Note: the PDK is modified. The flow below ran on ASAP7 with modified .lib files, in which the cells' delays, pin capacitances and power were randomly rescaled. The results are therefore not those of the original ASAP7. The other PDK files (.lef, .gds, wire RC) are unchanged.

==> config.mk <==
export PLATFORM = asap7
export DESIGN_NAME = select_debouncer
export DESIGN_NICKNAME = d
export VERILOG_FILES = /design/src/rtl/select_pkg.sv /design/src/rtl/sync_2ff.sv /design/src/rtl/select_debouncer.sv
export SDC_FILE = /design/constraint.sdc
export NUM_CORES = 1
export LEC_CHECK = 0
export BUFFER_PORTS_ARGS = -buffer_cell BUFx2_ASAP7_75t_R
export CAP_MARGIN = 20
export CORE_UTILIZATION = 45
export CORNER = TC
export CTS_BUF_LIST = BUFx4_ASAP7_75t_R BUFx8_ASAP7_75t_R
export DETAILED_ROUTE_END_ITERATION = 12
export PLACE_DENSITY = 0.66
export SLEW_MARGIN = 20
export SYNTH_ARGS = -nofsm -noshare
export SYNTH_HDL_FRONTEND = slang
export SYNTH_SLANG_ARGS = --single-unit
export TC_NLDM_LIB_FILES = /design/modified/asap7sc7p5t_AO_RVT_TT_nldm_211120.lib /design/modified/asap7sc7p5t_INVBUF_RVT_TT_nldm_220122.lib /design/modified/asap7sc7p5t_OA_RVT_TT_nldm_211120.lib /design/modified/asap7sc7p5t_SIMPLE_RVT_TT_nldm_211120.lib /design/modified/asap7sc7p5t_SEQ_RVT_TT_nldm_220123.lib
==> constraint.sdc <==
# times in ps, capacitances in fF
create_clock -name CLK -period 935 [get_ports CLK]
set_clock_uncertainty 15 [all_clocks]
set_input_delay 46.75 -clock CLK [delete_from_list [all_inputs] [get_ports CLK]]
set_output_delay 46.75 -clock CLK [all_outputs]
set_load 1 [all_outputs]
==> src/rtl/select_pkg.sv <==
// Shared types and limits for the select debouncer and related input-conditioning blocks.
package select_pkg;

  typedef enum logic [1:0] {
    ST_LOW       = 2'd0,
    ST_RISE_WAIT = 2'd1,
    ST_HIGH      = 2'd2,
    ST_FALL_WAIT = 2'd3
  } state_t;

  localparam int unsigned DEBOUNCE_MIN = 2;

endpackage

==> src/rtl/sync_2ff.sv <==
// Two-flop synchroniser for asynchronous single-bit inputs; synchronous active-high reset to 0.
module sync_2ff (
  input  logic clk,
  input  logic rst,
  input  logic d,
  output logic q
);

  logic stage1;

  always_ff @(posedge clk) begin
    if (rst) begin
      stage1 <= 1'b0;
      q      <= 1'b0;
    end else begin
      stage1 <= d;
      q      <= stage1;
    end
  end

endmodule

==> src/rtl/select_debouncer.sv <==
// Synchronises and debounces a raw switch into the mux select S, with registered edge pulses.
// Define SELECT_TOGGLE_EN to make each debounced press toggle S instead of following the level.
module select_debouncer
  import select_pkg::*;
#(
  parameter int unsigned DEBOUNCE_CYCLES = 16,
  parameter int unsigned CNT_W           = $clog2(DEBOUNCE_CYCLES)
) (
  input  logic CLK,
  input  logic RST,
  input  logic SW_RAW,
  output logic S,
  output logic S_RISE,
  output logic S_FALL,
  output logic BUSY
);

  if (DEBOUNCE_CYCLES < DEBOUNCE_MIN) begin : g_bad_cfg
    $error("select_debouncer: DEBOUNCE_CYCLES below DEBOUNCE_MIN");
  end

  localparam logic [CNT_W-1:0] CNT_LAST = CNT_W'(DEBOUNCE_CYCLES - 1);
  localparam logic [CNT_W-1:0] CNT_ONE  = CNT_W'(1);

  logic             sw_sync;
  state_t           state, state_next;
  logic [CNT_W-1:0] cnt, cnt_next;
  logic             rise_done, fall_done;
  logic             s_next;

  sync_2ff u_sync (
    .clk (CLK),
    .rst (RST),
    .d   (SW_RAW),
    .q   (sw_sync)
  );

  always_comb begin
    state_next = state;
    cnt_next   = cnt;
    rise_done  = 1'b0;
    fall_done  = 1'b0;
    case (state)
      ST_LOW: begin
        if (sw_sync) begin
          cnt_next   = CNT_ONE;
          state_next = ST_RISE_WAIT;
        end
      end
      ST_RISE_WAIT: begin
        if (!sw_sync) begin
          cnt_next   = '0;
          state_next = ST_LOW;
        end else if (cnt == CNT_LAST) begin
          cnt_next   = '0;
          rise_done  = 1'b1;
          state_next = ST_HIGH;
        end else begin
          cnt_next = cnt + CNT_ONE;
        end
      end
      ST_HIGH: begin
        if (!sw_sync) begin
          cnt_next   = CNT_ONE;
          state_next = ST_FALL_WAIT;
        end
      end
      ST_FALL_WAIT: begin
        if (sw_sync) begin
          cnt_next   = '0;
          state_next = ST_HIGH;
        end else if (cnt == CNT_LAST) begin
          cnt_next   = '0;
          fall_done  = 1'b1;
          state_next = ST_LOW;
        end else begin
          cnt_next = cnt + CNT_ONE;
        end
      end
      default: begin
        cnt_next   = '0;
        state_next = ST_LOW;
      end
    endcase
  end

  // S is its own flop so toggle mode can diverge from the debounced level held in the state.
`ifdef SELECT_TOGGLE_EN
  always_comb s_next = S ^ rise_done;
`else
  always_comb s_next = rise_done ? 1'b1 : (fall_done ? 1'b0 : S);
`endif

  always_ff @(posedge CLK) begin
    if (RST) begin
      state  <= ST_LOW;
      cnt    <= '0;
      S      <= 1'b0;
      S_RISE <= 1'b0;
      S_FALL <= 1'b0;
      BUSY   <= 1'b0;
    end else begin
      state  <= state_next;
      cnt    <= cnt_next;
      S      <= s_next;
      S_RISE <= s_next & ~S;
      S_FALL <= ~s_next & S;
      BUSY   <= (cnt_next != '0);
    end
  end

endmodule

==> asap7_excerpts/config.mk <==
# Some lines of asap7/config.mk
# A value set with ?= is a default, which the design's own settings replace.
export DONT_USE_CELLS          = *x1p*_ASAP7* *xp*_ASAP7*
export DONT_USE_CELLS          += SDF* ICG*
export IO_PLACER_H             ?= M4
export IO_PLACER_V             ?= M5
export PLACE_DENSITY ?= 0.60
export MIN_ROUTING_LAYER       ?= M2
export MIN_CLK_ROUTING_LAYER   ?= M4
export MAX_ROUTING_LAYER       ?= M7
==> asap7_excerpts/tech.lef <==
# Some lines of asap7/lef/asap7_tech_1x_201209.lef
LAYER M1
  TYPE ROUTING ;
  DIRECTION VERTICAL ;
  PITCH 0.036 ;
  WIDTH 0.018 ;
END M1
LAYER M2
  TYPE ROUTING ;
  DIRECTION HORIZONTAL ;
  WIDTH 0.018 ;
  PITCH 0.045 0.036 ;
END M2
LAYER M3
  TYPE ROUTING ;
  DIRECTION VERTICAL ;
  PITCH 0.036 ;
  WIDTH 0.018 ;
END M3
LAYER M4
  TYPE ROUTING ;
  DIRECTION HORIZONTAL ;
  PITCH 0.048 ;
  WIDTH 0.024 ;
END M4
LAYER M5
  TYPE ROUTING ;
  DIRECTION VERTICAL ;
  PITCH 0.048 ;
  WIDTH 0.024 ;
END M5
LAYER M6
  TYPE ROUTING ;
  DIRECTION HORIZONTAL ;
  PITCH 0.064 ;
  WIDTH 0.032 ;
END M6
LAYER M7
  TYPE ROUTING ;
  DIRECTION VERTICAL ;
  PITCH 0.064 ;
  WIDTH 0.032 ;
  TYPE ROUTING ;
  DIRECTION VERTICAL ;
END M7
# Some lines of asap7/lef/asap7sc7p5t_28_R_1x_220121a.lef
SITE asap7sc7p5t
  CLASS CORE ;
  SIZE 0.054 BY 0.270 ;
END asap7sc7p5t
==> asap7_excerpts/setRC.tcl <==
# Some lines of asap7/setRC.tcl
# kohm/um and fF/um, for estimates until the routed wires are extracted.
set_layer_rc -layer M2 -resistance 4.62311E-02 -capacitance 1.84542E-01
set_layer_rc -layer M3 -resistance 3.63251E-02 -capacitance 1.53955E-01
set_layer_rc -layer M4 -resistance 2.03083E-02 -capacitance 1.89434E-01
set_layer_rc -layer M5 -resistance 1.93005E-02 -capacitance 1.71593E-01
set_layer_rc -layer M6 -resistance 1.18619E-02 -capacitance 1.76146E-01
set_layer_rc -layer M7 -resistance 1.25311E-02 -capacitance 1.47030E-01
set_wire_rc -signal -resistance 3.23151E-02 -capacitance 1.73323E-01
set_wire_rc -clock -resistance 5.13971E-02 -capacitance 1.44549E-01
==> asap7_excerpts/modified/cells.lib <==
/* modified .lib: these are not the original PDK's values */
/* An excerpt, not the whole library; the values are the modified ones that the flow read. Cells:
   for some kinds of gate, the type with the most instances after synthesis of run 1. It also covers
   part of the worst setup path after layout of run 1. Delay tables are given for some arcs of that
   path, cut to the rows and columns near its slews and loads. Further tables are examples, with
   their first few index points only. Units and nominal conditions, the same in each file, are given
   once. Everything else is left out. */
/* /design/modified/asap7sc7p5t_AO_RVT_TT_nldm_211120.lib (modified) */
library (asap7sc7p5t_AO_RVT_TT_nldm_211120) {
  delay_model : table_lookup;
  capacitive_load_unit (1,ff);
  leakage_power_unit : "1pW";
  time_unit : "1ps";
  voltage_unit : "1V";
  input_threshold_pct_fall : 50;
  input_threshold_pct_rise : 50;
  nom_voltage : 0.7;
  output_threshold_pct_fall : 50;
  output_threshold_pct_rise : 50;
  slew_lower_threshold_pct_fall : 10;
  slew_lower_threshold_pct_rise : 10;
  slew_upper_threshold_pct_fall : 90;
  slew_upper_threshold_pct_rise : 90;
  lu_table_template (delay_template_7x7_x1) {
    variable_1 : input_net_transition;
    variable_2 : total_output_net_capacitance;
  }
  cell (AO32x1_ASAP7_75t_R) {
    area : 0.11664;
    leakage_power () {
      value : 130.843;
    }
    pin (Y) {
      direction : output;
      function : "(A1 * A2 * A3) + (B1 * B2)";
      timing () {
        related_pin : "A1";
        timing_sense : positive_unate;
        timing_type : combinational;
        cell_rise (delay_template_7x7_x1) {
          index_1 ("5, 10, 20");
          index_2 ("0.72, 1.44");
          values ( \
            "26.3713, 30.7451", \
            "27.9125, 32.3503", \
            "31.5689, 35.9948" \
          );
        }
      }
    }
    pin (A1) {
      direction : input;
      capacitance : 0.361727;
    }
    pin (A2) {
      direction : input;
      capacitance : 0.300148;
    }
    pin (A3) {
      direction : input;
      capacitance : 0.335035;
    }
    pin (B1) {
      direction : input;
      capacitance : 0.318997;
    }
    pin (B2) {
      direction : input;
      capacitance : 0.288816;
    }
  }
}
/* /design/modified/asap7sc7p5t_INVBUF_RVT_TT_nldm_220122.lib (modified) */
library (asap7sc7p5t_INVBUF_RVT_TT_nldm_211120) {
  lu_table_template (delay_template_7x7_x1) {
    variable_1 : input_net_transition;
    variable_2 : total_output_net_capacitance;
  }
  power_lut_template (power_template_7x7_x1) {
    variable_1 : input_transition_time;
    variable_2 : total_output_net_capacitance;
  }
  cell (BUFx2_ASAP7_75t_R) {
    area : 0.0729;
    leakage_power () {
      value : 150.069;
    }
    pin (Y) {
      direction : output;
      function : "A";
      timing () {
        related_pin : "A";
        timing_sense : positive_unate;
        timing_type : combinational;
        cell_rise (delay_template_7x7_x1) {
          index_1 ("5, 10");
          index_2 ("1.44, 2.88, 5.76");
          values ( \
            "21.4239, 25.6184, 33.1769", \
            "23.6727, 27.7791, 35.4761" \
          );
        }
      }
    }
    pin (A) {
      direction : input;
      capacitance : 0.395366;
    }
  }
  cell (INVx1_ASAP7_75t_R) {
    area : 0.04374;
    leakage_power () {
      value : 58.8326;
    }
    pin (Y) {
      direction : output;
      function : "!A";
      timing () {
        related_pin : "A";
        timing_sense : negative_unate;
        timing_type : combinational;
        cell_rise (delay_template_7x7_x1) {
          index_1 ("20, 40");
          index_2 ("0.72, 1.44");
          values ( \
            "10.5498, 13.8944", \
            "14.2778, 18.8357" \
          );
        }
      }
      internal_power () {
        related_pin : "A";
        rise_power (power_template_7x7_x1) {
          index_1 ("5, 10, 20");
          index_2 ("0.72, 1.44");
          values ( \
            "0.0948293, 0.0973105", \
            "0.0906649, 0.0930056", \
            "0.0892047, 0.0906844" \
          );
        }
      }
    }
    pin (A) {
      direction : input;
      capacitance : 0.681921;
    }
  }
}
/* /design/modified/asap7sc7p5t_OA_RVT_TT_nldm_211120.lib (modified) */
library (asap7sc7p5t_OA_RVT_TT_nldm_211120) {
  lu_table_template (delay_template_7x7_x1) {
    variable_1 : input_net_transition;
    variable_2 : total_output_net_capacitance;
  }
  power_lut_template (power_template_7x7_x1) {
    variable_1 : input_transition_time;
    variable_2 : total_output_net_capacitance;
  }
  cell (OA21x2_ASAP7_75t_R) {
    area : 0.10206;
    leakage_power () {
      value : 170.709;
    }
    pin (Y) {
      direction : output;
      function : "(A1 * B) + (A2 * B)";
      timing () {
        related_pin : "A1";
        timing_sense : positive_unate;
        timing_type : combinational;
        cell_rise (delay_template_7x7_x1) {
          index_1 ("5, 10, 20");
          index_2 ("1.44, 2.88");
          values ( \
            "25.0315, 29.4081", \
            "26.8364, 31.21", \
            "30.7648, 35.072" \
          );
        }
      }
      internal_power () {
        related_pin : "B";
        when : "(!A1 * A2)";
        rise_power (power_template_7x7_x1) {
          index_1 ("5, 10");
          index_2 ("1.44, 2.88");
          values ( \
            "0.173348, 0.181725", \
            "0.169653, 0.177777" \
          );
        }
      }
    }
    pin (A1) {
      direction : input;
      capacitance : 0.482575;
    }
    pin (A2) {
      direction : input;
      capacitance : 0.508855;
    }
    pin (B) {
      direction : input;
      capacitance : 0.498209;
    }
  }
}
/* /design/modified/asap7sc7p5t_SIMPLE_RVT_TT_nldm_211120.lib (modified) */
library (asap7sc7p5t_SIMPLE_RVT_TT_nldm_211120) {
  lu_table_template (delay_template_7x7_x1) {
    variable_1 : input_net_transition;
    variable_2 : total_output_net_capacitance;
  }
  cell (AND3x1_ASAP7_75t_R) {
    area : 0.08748;
    leakage_power () {
      value : 143.079;
    }
    pin (Y) {
      direction : output;
      function : "(A * B * C)";
      timing () {
        related_pin : "A";
        timing_sense : positive_unate;
        timing_type : combinational;
        cell_rise (delay_template_7x7_x1) {
          index_1 ("5, 10");
          index_2 ("0.72, 1.44");
          values ( \
            "28.6932, 33.6481", \
            "30.3907, 35.4076" \
          );
        }
      }
    }
    pin (A) {
      direction : input;
      capacitance : 0.613345;
    }
    pin (B) {
      direction : input;
      capacitance : 0.575136;
    }
    pin (C) {
      direction : input;
      capacitance : 0.574382;
    }
  }
  cell (NAND2x1_ASAP7_75t_R) {
    area : 0.08748;
    leakage_power () {
      value : 104.008;
    }
    pin (Y) {
      direction : output;
      function : "(!A) + (!B)";
      timing () {
        related_pin : "A";
        timing_sense : negative_unate;
        timing_type : combinational;
        cell_rise (delay_template_7x7_x1) {
          index_1 ("5, 10, 20");
          index_2 ("0.72, 1.44, 2.88");
          values ( \
            "8.82053, 11.3401, 16.2544", \
            "10.2786, 12.8809, 17.7788", \
            "13.3881, 15.9413, 20.8999" \
          );
        }
      }
    }
    pin (A) {
      direction : input;
      capacitance : 1.03969;
    }
    pin (B) {
      direction : input;
      capacitance : 1.03985;
    }
  }
  cell (NOR2x1_ASAP7_75t_R) {
    area : 0.08748;
    leakage_power () {
      value : 104.22;
    }
    pin (Y) {
      direction : output;
      function : "(!A * !B)";
      timing () {
        related_pin : "A";
        timing_sense : negative_unate;
        timing_type : combinational;
        cell_rise (delay_template_7x7_x1) {
          index_1 ("5, 10");
          index_2 ("0.72, 1.44, 2.88");
          values ( \
            "14.8139, 19.2921, 28.1142", \
            "17.2138, 21.7274, 30.5953" \
          );
        }
      }
    }
    pin (A) {
      direction : input;
      capacitance : 1.11151;
    }
    pin (B) {
      direction : input;
      capacitance : 1.12907;
    }
  }
  cell (OR3x1_ASAP7_75t_R) {
    area : 0.08748;
    leakage_power () {
      value : 151.143;
    }
    pin (Y) {
      direction : output;
      function : "(A) + (B) + (C)";
      timing () {
        related_pin : "A";
        timing_sense : positive_unate;
        timing_type : combinational;
        cell_fall (delay_template_7x7_x1) {
          index_1 ("20, 40, 80");
          index_2 ("1.44, 2.88");
          values ( \
            "41.8861, 49.3374", \
            "48.8832, 56.4151", \
            "59.285, 67.0299" \
          );
        }
      }
      timing () {
        related_pin : "C";
        timing_sense : positive_unate;
        timing_type : combinational;
        cell_fall (delay_template_7x7_x1) {
          index_1 ("20, 40");
          index_2 ("2.88, 5.76");
          values ( \
            "51.2567, 64.2296", \
            "55.9997, 68.9361" \
          );
        }
      }
    }
    pin (A) {
      direction : input;
      capacitance : 0.496868;
    }
    pin (B) {
      direction : input;
      capacitance : 0.464572;
    }
    pin (C) {
      direction : input;
      capacitance : 0.464812;
    }
  }
  cell (OR5x1_ASAP7_75t_R) {
    area : 0.11664;
    pin (Y) {
      direction : output;
      function : "(A) + (B) + (C) + (D) + (E)";
      timing () {
        related_pin : "E";
        timing_sense : positive_unate;
        timing_type : combinational;
        cell_fall (delay_template_7x7_x1) {
          index_1 ("10, 20, 40, 80");
          index_2 ("0.72, 1.44, 2.88");
          values ( \
            "58.6279, 64.3243, 73.5045", \
            "61.0026, 66.7055, 75.8782", \
            "65.0732, 70.7934, 79.953", \
            "71.1807, 77.0067, 86.2942" \
          );
        }
      }
    }
    pin (A) {
      direction : input;
      capacitance : 0.433995;
    }
    pin (B) {
      direction : input;
      capacitance : 0.39452;
    }
    pin (C) {
      direction : input;
      capacitance : 0.393125;
    }
    pin (D) {
      direction : input;
      capacitance : 0.393654;
    }
    pin (E) {
      direction : input;
      capacitance : 0.424993;
    }
  }
  cell (XNOR2x2_ASAP7_75t_R) {
    area : 0.16038;
    leakage_power () {
      value : 191.595;
    }
    pin (Y) {
      direction : output;
      function : "(A * B) + (!A * !B)";
      timing () {
        related_pin : "A";
        timing_sense : positive_unate;
        timing_type : combinational;
        when : "B";
        cell_rise (delay_template_7x7_x1) {
          index_1 ("5, 10, 20");
          index_2 ("1.44, 2.88, 5.76");
          values ( \
            "33.963, 39.6948, 49.538", \
            "35.7537, 41.4848, 51.3299", \
            "39.2405, 44.9525, 54.761" \
          );
        }
      }
    }
    pin (A) {
      direction : input;
      capacitance : 0.729491;
    }
    pin (B) {
      direction : input;
      capacitance : 0.705261;
    }
  }
}
/* /design/modified/asap7sc7p5t_SEQ_RVT_TT_nldm_220123.lib (modified) */
library (asap7sc7p5t_SEQ_RVT_TT_nldm_220123) {
  lu_table_template (delay_template_7x7) {
    variable_1 : input_net_transition;
    variable_2 : total_output_net_capacitance;
  }
  power_lut_template (passive_power_template_7x1) {
    variable_1 : input_transition_time;
  }
  cell (DFFHQNx1_ASAP7_75t_R) {
    area : 0.2916;
    leakage_power () {
      value : 284.874;
    }
    pin (QN) {
      direction : output;
      function : "IQN";
      timing () {
        related_pin : "CLK";
        timing_sense : non_unate;
        timing_type : rising_edge;
        cell_fall (delay_template_7x7) {
          index_1 ("5, 10, 20");
          index_2 ("1.44, 2.88, 5.76");
          values ( \
            "75.9437, 88.4173, 107.057", \
            "78.5498, 91.0247, 109.665", \
            "83.4591, 95.9315, 114.576" \
          );
        }
      }
    }
    pin (CLK) {
      direction : input;
      capacitance : 0.384536;
      internal_power () {
        when : "(!D * !QN)";
        fall_power (passive_power_template_7x1) {
          index_1 ("5, 10");
          values ( \
            "0.395948, 0.393579" \
          );
        }
      }
    }
    pin (D) {
      direction : input;
      capacitance : 0.452646;
    }
    ff (IQN,IQNN) {
      clocked_on : "CLK";
      next_state : "!D";
    }
  }
}
Results with the modified .lib:
**Use of the excerpt's cells after synthesis of run 1**

Instances and area:

| library cell | number | area (sq um) |
|---|---|---|
| INVx1 | 14 | 0.612 |
| DFFHQNx1 | 12 | 3.499 |
| OA21x2 | 4 | 0.408 |
| AND3x1 | 4 | 0.350 |
| OR3x1 | 4 | 0.350 |
| BUFx2 | 4 | 0.292 |
| NAND2x1 | 3 | 0.262 |
| NOR2x1 | 3 | 0.262 |
| AO32x1 | 2 | 0.233 |
| XNOR2x2 | 1 | 0.160 |
| OR5x1 | 1 | 0.117 |
| types not in the excerpt (11) | 16 | 1.764 |
| all cells | 68 | 8.311 |

**Cell delays on the worst setup path of the routed design of run 1**

Extracted parasitics: loads include the wires, and delays are computed at the effective capacitance, not at the whole load.

- Kind: reg2reg
- Clock arrival at the launching flip-flop: 59.4 ps

Arc by arc:

| library cell | timing arc | edges | input wire delay (ps) | input transition (ps) | load (fF) | cell delay (ps) | arrival at the output (ps) |
|---|---|---|---|---|---|---|---|
| DFFHQNx1 | CLK to QN | rise to fall | 0.0 | 18.9 | 4.55 | 106.0 | 165.4 |
| OR3x1 | A to Y | fall to fall | 0.3 | 71.6 | 2.35 | 61.9 | 227.6 |
| OR3x1 | C to Y | fall to fall | 0.2 | 31.0 | 3.18 | 55.1 | 282.9 |
| OR5x1 | E to Y | fall to fall | 0.3 | 38.6 | 0.71 | 64.7 | 347.9 |
| INVx1 | A to Y | fall to rise | 0.0 | 20.9 | 0.50 | 9.7 | 357.6 |

- Arrival: 357.6 ps
- Data required time: 964.1 ps
- Path slack: 606.5 ps

Results with the modified .lib:
==> summary.md, run 1 <==
By area, the combinational part of the netlist is dominated by simple AND/OR/NAND/NOR gates. Number of levels in the clock H-tree: 1. For the total power draw, the log shows 0.0203 mW. The worst min-delay path class was input port to flop. By startpoint and endpoint, the worst setup path is classified as flop to flop. The run gives 59 ps as the clock latency on the worst-skew pair. For the pin with the worst max-slew slack, the measured transition is 106 ps. In this design, the critical path's most frequently occurring cell is OR3x1_ASAP7_75t_R.

The width of the chip was 6.30 um. The synthesized netlist devotes 15.4% of its cell area to compound gates. The final critical-path required period is 329 ps, and the largest net degree at the start of global routing is 11. Along the worst path, the maximum fanout reaches 5.

The flow ran to the end, and the final reports show no timing, DRC or antenna violations. In this design, the stage delay of the slowest critical-path cell is 106 ps. The number of setup buffers added after CTS is 0.

The library cell with the largest summed area after synthesis is DFFHQNx1_ASAP7_75t_R. The logs give 358 ps for the data arrival time of the worst path and 0.000644 V for the worst IR drop on VDD. The most common library cell in the layout ignoring fill and taps is INVx1_ASAP7_75t_R. The placed instances occupy a cell area of 8.86 um2. Counting flops and latches in the post-synthesis netlist gives 12. The number of nets in the layout is 76, and the clock-pin slew on the worst setup and hold paths is 19 ps.

The part of the cycle the worst path needs is 35.1%, and the last weighted congestion value of the routability-driven placer is 0.475. After detailed routing, the wire length on M2 is 47 um. The layout has 93 filler cells. Measured along the y axis, the die boundary spans 6.30 um. Dividing total power by cell area gives a power density of 2170 mW/mm2.

The initial utilization of the core area, before any placement, comes to 48.1%. Of the total synthesized cell area, the portion taken by AND, OR, NAND and NOR gates is 24.0%. The top cell type by area accounts for 42.1% of the synthesized area.

Number of optimization iterations in the first detailed-route pass: 1. On the critical path, the stage with the largest delay is an instance of DFFHQNx1_ASAP7_75t_R. The number of gates resized after CTS was 0. The critical path goes through OR3x1 -> OR3x1 -> OR5x1 -> INVx1. For the worst setup path, the data required time is 964 ps.

The tree is rooted in a BUFx4_ASAP7_75t_R. For this design the static power due to leakage is 9.38 nW. The tools report the core outline area as 17.3 um2. The synthesized netlist occupies a cell area of 8.31 um2. No sink is reached through more buffers than the 2 on the longest clock path. The share of the synthesized netlist area taken by xor and xnor gates is 1.93%.

The run gives 71 as the net count after synthesis. Global routing finished with a remaining overflow of 0. Measured against its own limit, the worst slew margin works out to 66.8%.

Excluding fillers, the count of instances in the completed layout stands at 102. The worst setup path is captured at a flop. The via count of the first global-routing pass was 469. After detailed routing, the total wire length is 108 um.

Setup repair after global routing left no endpoint under its margin. After detailed placement, the design holds a cell count of 96. Dividing the synthesized area by the synthesized cell count gives 0.122 um2. Detailed routing inserted a total of 529 vias.

For this run, design rule violations remaining after detail routing come to 0. The count of synthesis-stage warnings from yosys is 1. The post-route netlist has 27.8% of its cells at a drive strength greater than 1. Setup violations remaining at the end of the flow were counted as 0. After detailed routing, the average wire length per cell comes to 1.06 um.

The number of hold-slack violations in the final timing report is 0, and the starting DRC count in detailed routing is 0. The length of routed M3 wiring is 45 um. The adder-cell share of the synthesized area was 0%. Adding up every negative setup slack in the final design gives 0 ps. Of the synthesized area, sequential elements account for 42.1%. The run gives 8 um as the routed length on M4.

The count of standard-cell rows was 15. Grouping stages by cell kind, the critical path spends the most delay in simple AND/OR/NAND/NOR gates. For this design, the CTS-stage hold fixing added 2 buffers. From synthesis to final layout, the design area changed by 12.6%. Clock tree synthesis found a total of 12 sinks.

For the count of antenna-violating nets left after detailed routing, the log shows 0. The number of instances in the synthesized netlist was 68. 0 antenna diodes ended up in the layout.

Detailed placement ended at an HPWL of 81.8 um. The worst setup path is launched from a flop. The netlist uses 22 different library cells. The first global-routing pass estimated 183 um of wire. Yosys attributes the largest share of cell area to DFFHQNx1_ASAP7_75t_R, INVx1_ASAP7_75t_R, OA21x2_ASAP7_75t_R.

Based on the critical path, the design can be clocked at up to 3040 MHz. The total CTS buffers is 3, and the max-slew violation count is 0. The global-route usage over all layers came out at 3.69%. TritonCTS built the clock tree. In the layout the commonest cells are INVx1_ASAP7_75t_R, DFFHQNx1_ASAP7_75t_R, BUFx2_ASAP7_75t_R.

The number of max-cap violations is 0, and the total die area is 39.7 um2. Buffers placed on the I/O ports in this run total 6. During I/O placement, the number of pins put on the boundary was 7. The critical path buffer and inverter count works out to 1.

The final instance area is 9.36 um2, and the routed via count divided by cell count is 5.19.
==> per-layer routing <==
layer | GRT usage (%) | share of wire (%)
M2 | 8.13 | 44
M3 | 5.79 | 42
M4 | 1.86 | 7.4
M5 | 2.63 | 4.6
M6 | 0 | 0
M7 | 0 | 0
==> stage by stage <==
| step | util, % | worst slack, ps | hold WS, ps |
|---|---|---|---|
| finish | 54.2 | 606 | 7.98 |
| global route | 54.2 | 601 | 9.63 |
| floorplan | - | 613 | 38.2 |
| CTS | 54.2 | 607 | 9.00 |
| global placement | 51.3 | 606 | 55.5 |
| detailed placement | 51.3 | 602 | 56.6 |
==> area by class of cell <==
type | instances | area (um2) | share of cell area (%)
clock buffer | 3 | 0.306 | 3.27
timing repair buffer | 8 | 0.583 | 6.23
tap | 30 | 0.875 | 9.35
inverter | 14 | 0.612 | 6.54
sequential | 12 | 3.50 | 37.4
clock inverter | 1 | 0.0437 | 0.467
multi-input combinational | 34 | 3.44 | 36.8
==> synth_stat cells, drive strengths merged <==
library cell  number
OA211              2
OR5                1
AND2               1
AND5               1
OA21               4
AO21               2
OAI21              1
AO32               2
INV               14
BUF                8
OR3                4
AOI21              1
OR4                2
DFFHQN            12
NOR2               3
NOR3               1
NAND2              3
AND3               4
OR2                1
XNOR2              1
==> worst min-delay path, delay by kind of cell <==
kind / cells / cell delay [ps]
AO/OA/AOI/OAI: 1 / 12
buffers and inverters: 2 / 43
==> worst paths after layout <==
check | start | endpoint | slack [ps] | cells past startpoint
worst max-delay path | cnt[0] | S_FALL | 606 | 4
worst max register to register | cnt[0] | S_FALL | 606 | 4
worst min-delay path | RST | cnt[3] | 8 | 3
worst min register to register | u_sync.stage1 | u_sync.q | 66 | 1
==> power breakdown <==
part / internal (mW) / switching, mW
logic: 0.000663 / 0.000821
registers: 0.0107 / 0.000312
clock network: 0.00358 / 0.00425
==> cell families after synthesis <==
kind of cell | count (synthesis)
AOI/OAI and AO/OA | 12
xor gates and xnor gates | 1
buffers and inverters | 22
DFF | 12
and+or+nand+nor | 21
==> registers in the layout, summed over array words and instances (netlist names) <==
register       flops
u_sync.stage1      1
state              2
S_RISE             1
S                  1
BUSY               1
u_sync.q           1
S_FALL             1
cnt                4
Power figures use the tool's default switching activity.
==> inputs of run 2 (changes only) <==
--- a/config.mk
+++ b/config.mk
@@ -11,7 +11,7 @@
 export CORNER = TC
 export CTS_BUF_LIST = BUFx4_ASAP7_75t_R BUFx8_ASAP7_75t_R
 export DETAILED_ROUTE_END_ITERATION = 12
-export PLACE_DENSITY = 0.66
+export PLACE_DENSITY = 0.68
 export SLEW_MARGIN = 20
 export SYNTH_ARGS = -nofsm -noshare
 export SYNTH_HDL_FRONTEND = slang
==> constraint.sdc (replaced) <==
# times in ps, capacitances in fF
create_clock -name CLK -period 265 [get_ports CLK]
set_clock_uncertainty 15 [all_clocks]
set_input_delay 13.25 -clock CLK [delete_from_list [all_inputs] [get_ports CLK]]
set_output_delay 13.25 -clock CLK [all_outputs]
set_load 1 [all_outputs]
Results with the modified .lib:
==> summary.md, run 2 (synthesis results as in run 1) <==
The worst hold path begins at SW_RAW. The number of port buffers came out at 6. The worst register-to-register path has a depth of 4. Summed over all nets, the half-perimeter wirelength after detailed placement is 95.1 um. Summed over all cells, the static leakage comes to 12.1 nW. The final reports fail on setup timing. The post-detailed-route DRC marker count came out at 0. Summing all flip-flop and latch instances after layout gives 3.50 um2.

Of the total power, the clock network draws 37.5%. 0 antenna diodes ended up in the layout. For this design the total switching power over the nets is 0.0190 mW. Flip-flop count of the largest register after layout: 4. Gates resized during post-CTS repair numbered 0. Global routing used 4.38% of the available tracks.

The largest buffer count on any clock path is 2, and the count of antenna-violating nets left after detailed routing is 0. The post-route netlist has 40.2% of its cells at a drive strength greater than 1. The critical path is of the flop to flop type. After global routing the overflow that remains totals 0. The endpoint of the most critical register-to-register path is cnt[2]. Number of optimization iterations in the first detailed-route pass: 2. STA classifies the critical path startpoint as a flop.

The run finished, with violations left. The tools report the total die area as 39.7 um2. cnt holds more flip-flops than any other register. The routed via count divided by cell count works out to 5.18. For the part of the total power dissipated in sequential elements, the log shows 52.4%.

The routed layout has 606 vias. Dividing the detail-routed wire length by the instance count gives 1.09 um. For the number of max-cap violations, the log shows 0.

TritonCTS built the clock tree. The tightest hold path in the finished design has a slack of 2.70 ps. Most common library cell in the layout ignoring fill and taps: INVx1_ASAP7_75t_R. The detailed router finished its first iteration with 17 violations.

The origin of the critical flop-to-flop path was state[1]. At the later pin of the worst-skew pair, clock insertion delay measures 59 ps. The total CTS buffers came out at 3. The run gives 91 as the number of nets in the layout. The worst min-delay path class is input port to flop.

Buffer cell driving the clock tree root: BUFx4_ASAP7_75t_R. The post-layout utilization of the core was 61.5%; the total power density per cell area was 6830 mW/mm2. The last weighted congestion value of the routability-driven placer was 0.466; the wire length of the first global-routing pass was 220 um. The M4 track demand over resource in global routing was 2.16%; the width of the chip was 6.30 um.

Counting every sink on the clock net gives 12. The largest net degree at the start of global routing is 11. For the number of levels in the clock H-tree, the log shows 1. Headroom to the max-slew limit came out at 76.1%. Timing would allow up to 3550 MHz. The tools report the capturing element type of the critical path as a flop. For the via count of the first global-routing pass, the log shows 562. The number of hold-slack violations in the final timing report came out at 0. Critical path data required time: 296 ps. The logs give -16.4 ps for the setup slack after layout and 0 for the max-slew violation count. Worst IR drop on VDD: 0.00276 V. The worst hold path terminates at u_sync.stage1.

Total power draw: 0.0726 mW. The internal power came out at 0.0536 mW. Global routing used 8.89% of the available M2 tracks. The global-route track usage on M3 is 8.29%. The global routing stage identified its most utilized layer as M2. Across all register-to-register paths, the minimum setup slack is -16 ps. In the layout the commonest cells are INVx1_ASAP7_75t_R, DFFHQNx1_ASAP7_75t_R, BUFx3_ASAP7_75t_R.

The data arrival time of the worst path is 312 ps, and the I/O pin total is 7. For the pin with the worst max-slew slack, the measured transition is 76.6 ps. The area of the multi-input gates is 3.44 um2, and the power share of the combinational group is 10.1%. The logs give 9 for the count of final setup violators and 17.3 um2 for the core outline area.

After clock tree synthesis, the clock-pin slew on the worst setup and hold paths is 19 ps. The layout has 102 filler cells. In the finished design, the share of the clock period the worst path needs comes to 106%.

The starting density of the core is 48.1%, and the count of standard-cell rows is 15. The final layout contains routed wiring with a total length of 127 um. The maximum fanout count along the critical path is 7, and the area overhead of the layout relative to synthesis is 27.9%.

Overall die height: 6.30 um. The smallest clock period supported by the final layout is computed as 281 ps. The worst hold path was traced through 4 stages. Of the total power, the share spent switching nets is 26.2%. Setup repair after global routing could not meet its margin everywhere.

In the final layout, the registers with the most flip-flops are cnt: 4 flops, state: 2 flops.
## run 2: cell types whose count changed in the layout (fill, tap and decap cells not counted)
cell               previous run  this run
BUFx2_ASAP7_75t_R             8        11
BUFx3_ASAP7_75t_R             0        12
## run 2: area by class of cell
class                   count  share of cell area [%]
inverters                  14                    5.76
clock inverters             1                   0.412
flip-flops and latches     12                    32.9
multi-input cells          34                    32.4
clock buffers               3                    2.88
repair buffers             23                    17.4
well taps                  30                    8.23
## run 2: worst max-delay path by stage
stage / startpoint / endpoint
finish: state[1] / cnt[2]
global route: state[1] / cnt[2]
CTS: state[1] / cnt[2]
detailed placement: state[1] / cnt[2]
global placement: u_sync.q / cnt[2]
floorplan: cnt[1] / state[1]
## run 2: through the flow
stage	worst slack, ps	cells	instance area [um2]	TNS [ps]
2_1_floorplan	-55.6	68	8.33	-331
3_3_place_gp	-23.8	105	9.65	-111
3_5_place_dp	-24.6	105	9.65	-132
4_1_cts	-17.6	117	10.6	-84.0
5_1_grt	-24.7	117	10.6	-150
6_report	-16.4	117	10.6	-86.7
## run 2: per-layer routing
metal / share of wire [%] / wire (um)
M2: 36 / 46
M3: 50 / 63
M4: 10 / 13
M5: 3.1 / 4
M6: 0 / 0
M7: 0 / 0
## run 2: power by group through the flow
stage / clock (mW) / sequential (mW) / combinational, mW
floorplan: 0 / 0.0395 / 0.00535
detailed placement: 0 / 0.0395 / 0.00636
finish: 0.0272 / 0.0381 / 0.00731
CTS: 0.0274 / 0.0381 / 0.00729
global route: 0.0294 / 0.0380 / 0.00774
global placement: 0 / 0.0395 / 0.00630
## run 2: what timing repair did
| action | 4_1_cts | 5_1_grt |
|---|---|---|
| setup buffers | 3 | 0 |
| pin swaps | 10 | 6 |
| setup endpoints to repair | 9 | 9 |
| hold endpoints to repair | 7 | 0 |
| hold buffers | 5 | 0 |
## run 2: critical path: stages, from the launching register on
cell,delay [ps]
DFFHQNx1_ASAP7_75t_R,86
XNOR2x2_ASAP7_75t_R,76
NOR2x1_ASAP7_75t_R,29
AND3x1_ASAP7_75t_R,35
OA21x2_ASAP7_75t_R,25
==> inputs of run 3 (changes only) <==
--- a/config.mk
+++ b/config.mk
@@ -9,9 +9,8 @@
 export CAP_MARGIN = 20
 export CORE_UTILIZATION = 45
 export CORNER = TC
-export CTS_BUF_LIST = BUFx4_ASAP7_75t_R BUFx8_ASAP7_75t_R
 export DETAILED_ROUTE_END_ITERATION = 12
-export PLACE_DENSITY = 0.68
+export PLACE_DENSITY = 0.66
 export SLEW_MARGIN = 20
 export SYNTH_ARGS = -nofsm -noshare
 export SYNTH_HDL_FRONTEND = slang
==> constraint.sdc (replaced) <==
# times in ps, capacitances in fF
create_clock -name CLK -period 270 [get_ports CLK]
set_clock_uncertainty 15 [all_clocks]
set_input_delay 13.5 -clock CLK [delete_from_list [all_inputs] [get_ports CLK]]
set_output_delay 13.5 -clock CLK [all_outputs]
set_load 1 [all_outputs]
Results with the modified .lib:
==> summary.md, run 3 (synthesis results as in run 1) <==
The run finished, with violations left. The final reports fail on setup timing. The logs give -50.1 ps for the sum of negative setup slack and 86.8 um for the total half-perimeter wirelength after legalization and detailed placement. The worst register-to-register path begins at u_sync.q.

The largest single stage delay on the critical path is 85 ps. Critical path data required time: 287 ps. Detailed routing placed a total of 11 um of wire on M4. The maximum fanout count along the critical path was 8; the timing-limited maximum frequency was 3530 MHz. The area overhead of the layout relative to synthesis works out to 26.5%.

For the global-route track usage on M2, the log shows 8.15%. The switching part of the total power was 26.8%. Number of optimization iterations in the first detailed-route pass: 2. Combinational logic burns 11.1% of the power. The most critical setup path has its endpoint at cnt[2]. The final critical-path required period was 283 ps. In this run the most used layer during global routing was M2. The tools report the buffer cell driving the clock tree root as BUFx2_ASAP7_75t_R. The type of the worst setup path was flop to flop. The logs give 12 for the clock net sink count and 58.1% for the part of the total power dissipated in sequential elements.

Entering global routing, the biggest net connects 11 pins. For the core outline area, the log shows 17.3 um2. I/O pin total: 7. Of the total power, the clock network draws 30.8%. The largest buffer count on any clock path is 2, and the M4 track demand over resource in global routing is 2.37%. For this design the static power due to leakage is 12.0 nW. The slowest stage of the critical path belongs to the cell DFFHQNx1_ASAP7_75t_R. Max-cap violations in this run came to 0. For this design the total switching power over the nets is 0.0172 mW.

Using the TritonRoute via totals, the vias-per-cell ratio works out to 5.14. The initial utilization of the core area, before any placement, comes to 48.1%. The run gives -12.9 ps as the setup slack after layout. The post-route netlist has 40.7% of its cells at a drive strength greater than 1.

The transition at the pin with the smallest max-transition slack is 78.2 ps. In this run the tightest slew margin relative to its limit is 75.6%. The wire length the detailed router placed on M2 was 48 um.

STA puts the critical path data arrival time at 300 ps. The number of levels in the clock H-tree came out at 1. The die is 6.30 um tall.

The starting DRC count in detailed routing came out at 7. Setup violations remaining at the end of the flow were counted as 7. The total power draw was 0.0641 mW. Element type at the critical path start: a flop. The count of standard-cell rows was 15; the final-layout fill cell count was 95.

The instance area at placement was 9.65 um2; the via count of the first global-routing pass was 543. The internal power came out at 0.0469 mW. Part of the cycle the worst path needs: 105%. For this run, the post-layout net count is 91. Across all layers, the routed design uses 596 vias. After global routing the overflow that remains totals 0.

The largest registers in the layout are cnt: 4 flops, state: 2 flops. In this run the power density over the cells is 6100 mW/mm2. The width of the chip is 6.30 um, and the last weighted congestion value of the routability-driven placer is 0.478.

The number of antenna diodes in the final layout is 0. For this run, the total global-route usage over all layers was measured as 3.93%. The routed wirelength normalized by instance count came out at 0.991 um. TritonCTS built the clock tree. The endpoint identified for the worst register-to-register timing path is cnt[2]. The max-slew violation count was 0.

STA classifies the critical path endpoint as a flop. The number of port buffers was 6. The post-place setup slack is -19.9 ps. For the wire length of the first global-routing pass, the log shows 200 um.

The clock reaches the later pin of the worst-skew pair after 48 ps. In the layout the commonest cells are INVx1_ASAP7_75t_R, BUFx2_ASAP7_75t_R, BUFx3_ASAP7_75t_R. Setup repair after global routing could not meet its margin everywhere. Registers take 3.50 um2. In the routed design, unresolved DRC markers number 0. The global-route track usage on M3 is 6.96%, and the final hold slack is 2.73 ps. The flip-flop count of the largest register after layout is 4, and the number of cells on the worst reg-to-reg path is 4. Walking the worst path, the cells encountered are XNOR2x2 -> NOR2x1 -> AND3x1 -> OA21x2.

cnt holds more flip-flops than any other register. For the area of the multi-input gates, the log shows 3.44 um2. For the number of hold-slack violations in the final timing report, the log shows 0. The library cell used most frequently in the layout, excluding fill and tap cells, is INVx1_ASAP7_75t_R. The total CTS buffers was 3.

Across all register-to-register paths, the minimum setup slack is -13 ps. The die covers 39.7 um2. Wire segments on M3 add up to 52 um in the final route. In this run the remaining antenna-violating nets after routing total 0. The worst min-delay path class is input port to flop. After clock tree synthesis, the clock-pin slew on the worst setup and hold paths is 23 ps.

The worst IR drop on VDD was 0.00169 V. The routed design has 115 um of wire. The run gives 10.5 um2 as the final instance area. The tools report the critical path launch point as u_sync.q.
[run 3: repair_timing]
item	CTS	global route
hold buffers	4	0
pin swaps	6	1
setup buffers	3	1
cloned	0	0
gates resized for setup	0	0
endpoints found under the setup margin	9	9
hold endpoints to repair	5	0
[run 3: stage by stage]
| step | std cells | util, % |
|---|---|---|
| final | 116 | 60.8 |
| after global routing | 116 | 60.8 |
| after CTS | 115 | 60.3 |
| after detailed placement | 105 | 55.9 |
| after global placement | 105 | 55.9 |
| after floorplan | 68 | - |
[run 3: area by class of cell]
class,count,share of cell area (%)
timing repair buffer,23,17.8
clock buffer,3,2.08
multi-input combinational,34,32.7
tap,30,8.32
inverter,14,5.83
sequential,12,33.3
[run 3: power groups by stage]
stage	sequential [mW]	combinational [mW]	clock, mW
floorplan	0.0388	0.00525	0
global placement	0.0387	0.00617	0
detailed placement	0.0387	0.00615	0
finish	0.0373	0.00711	0.0197
CTS	0.0372	0.00695	0.0203
global route	0.0373	0.00753	0.0213
[run 3: how the worst min path moves through the flow]
stage               startpoint            end  slack [ps]  depth (start not counted)
floorplan               SW_RAW  u_sync.stage1           5                          1
global placement           RST         cnt[3]          23                          2
detailed placement         RST         cnt[3]          22                          2
CTS                        RST         S_FALL           3                          4
global route               RST         S_FALL           4                          4
finish                     RST         S_FALL           3                          4
[run 3: critical path, delay by kind of cell, from the launching register on]
| kind | cells | cell delay (ps) |
|---|---|---|
| and+or+nand+nor | 2 | 64 |
| xor gates and xnor gates | 1 | 78 |
| DFF | 1 | 85 |
| AOI/OAI and AO/OA | 1 | 25 |
[run 3: routing by layer]
layer,part of all wire (%),vias to the layer above
M5,1.7,0
M3,45,31
M1,-,255
M7,0,-
M6,0,0
M4,9.6,5
M2,42,305
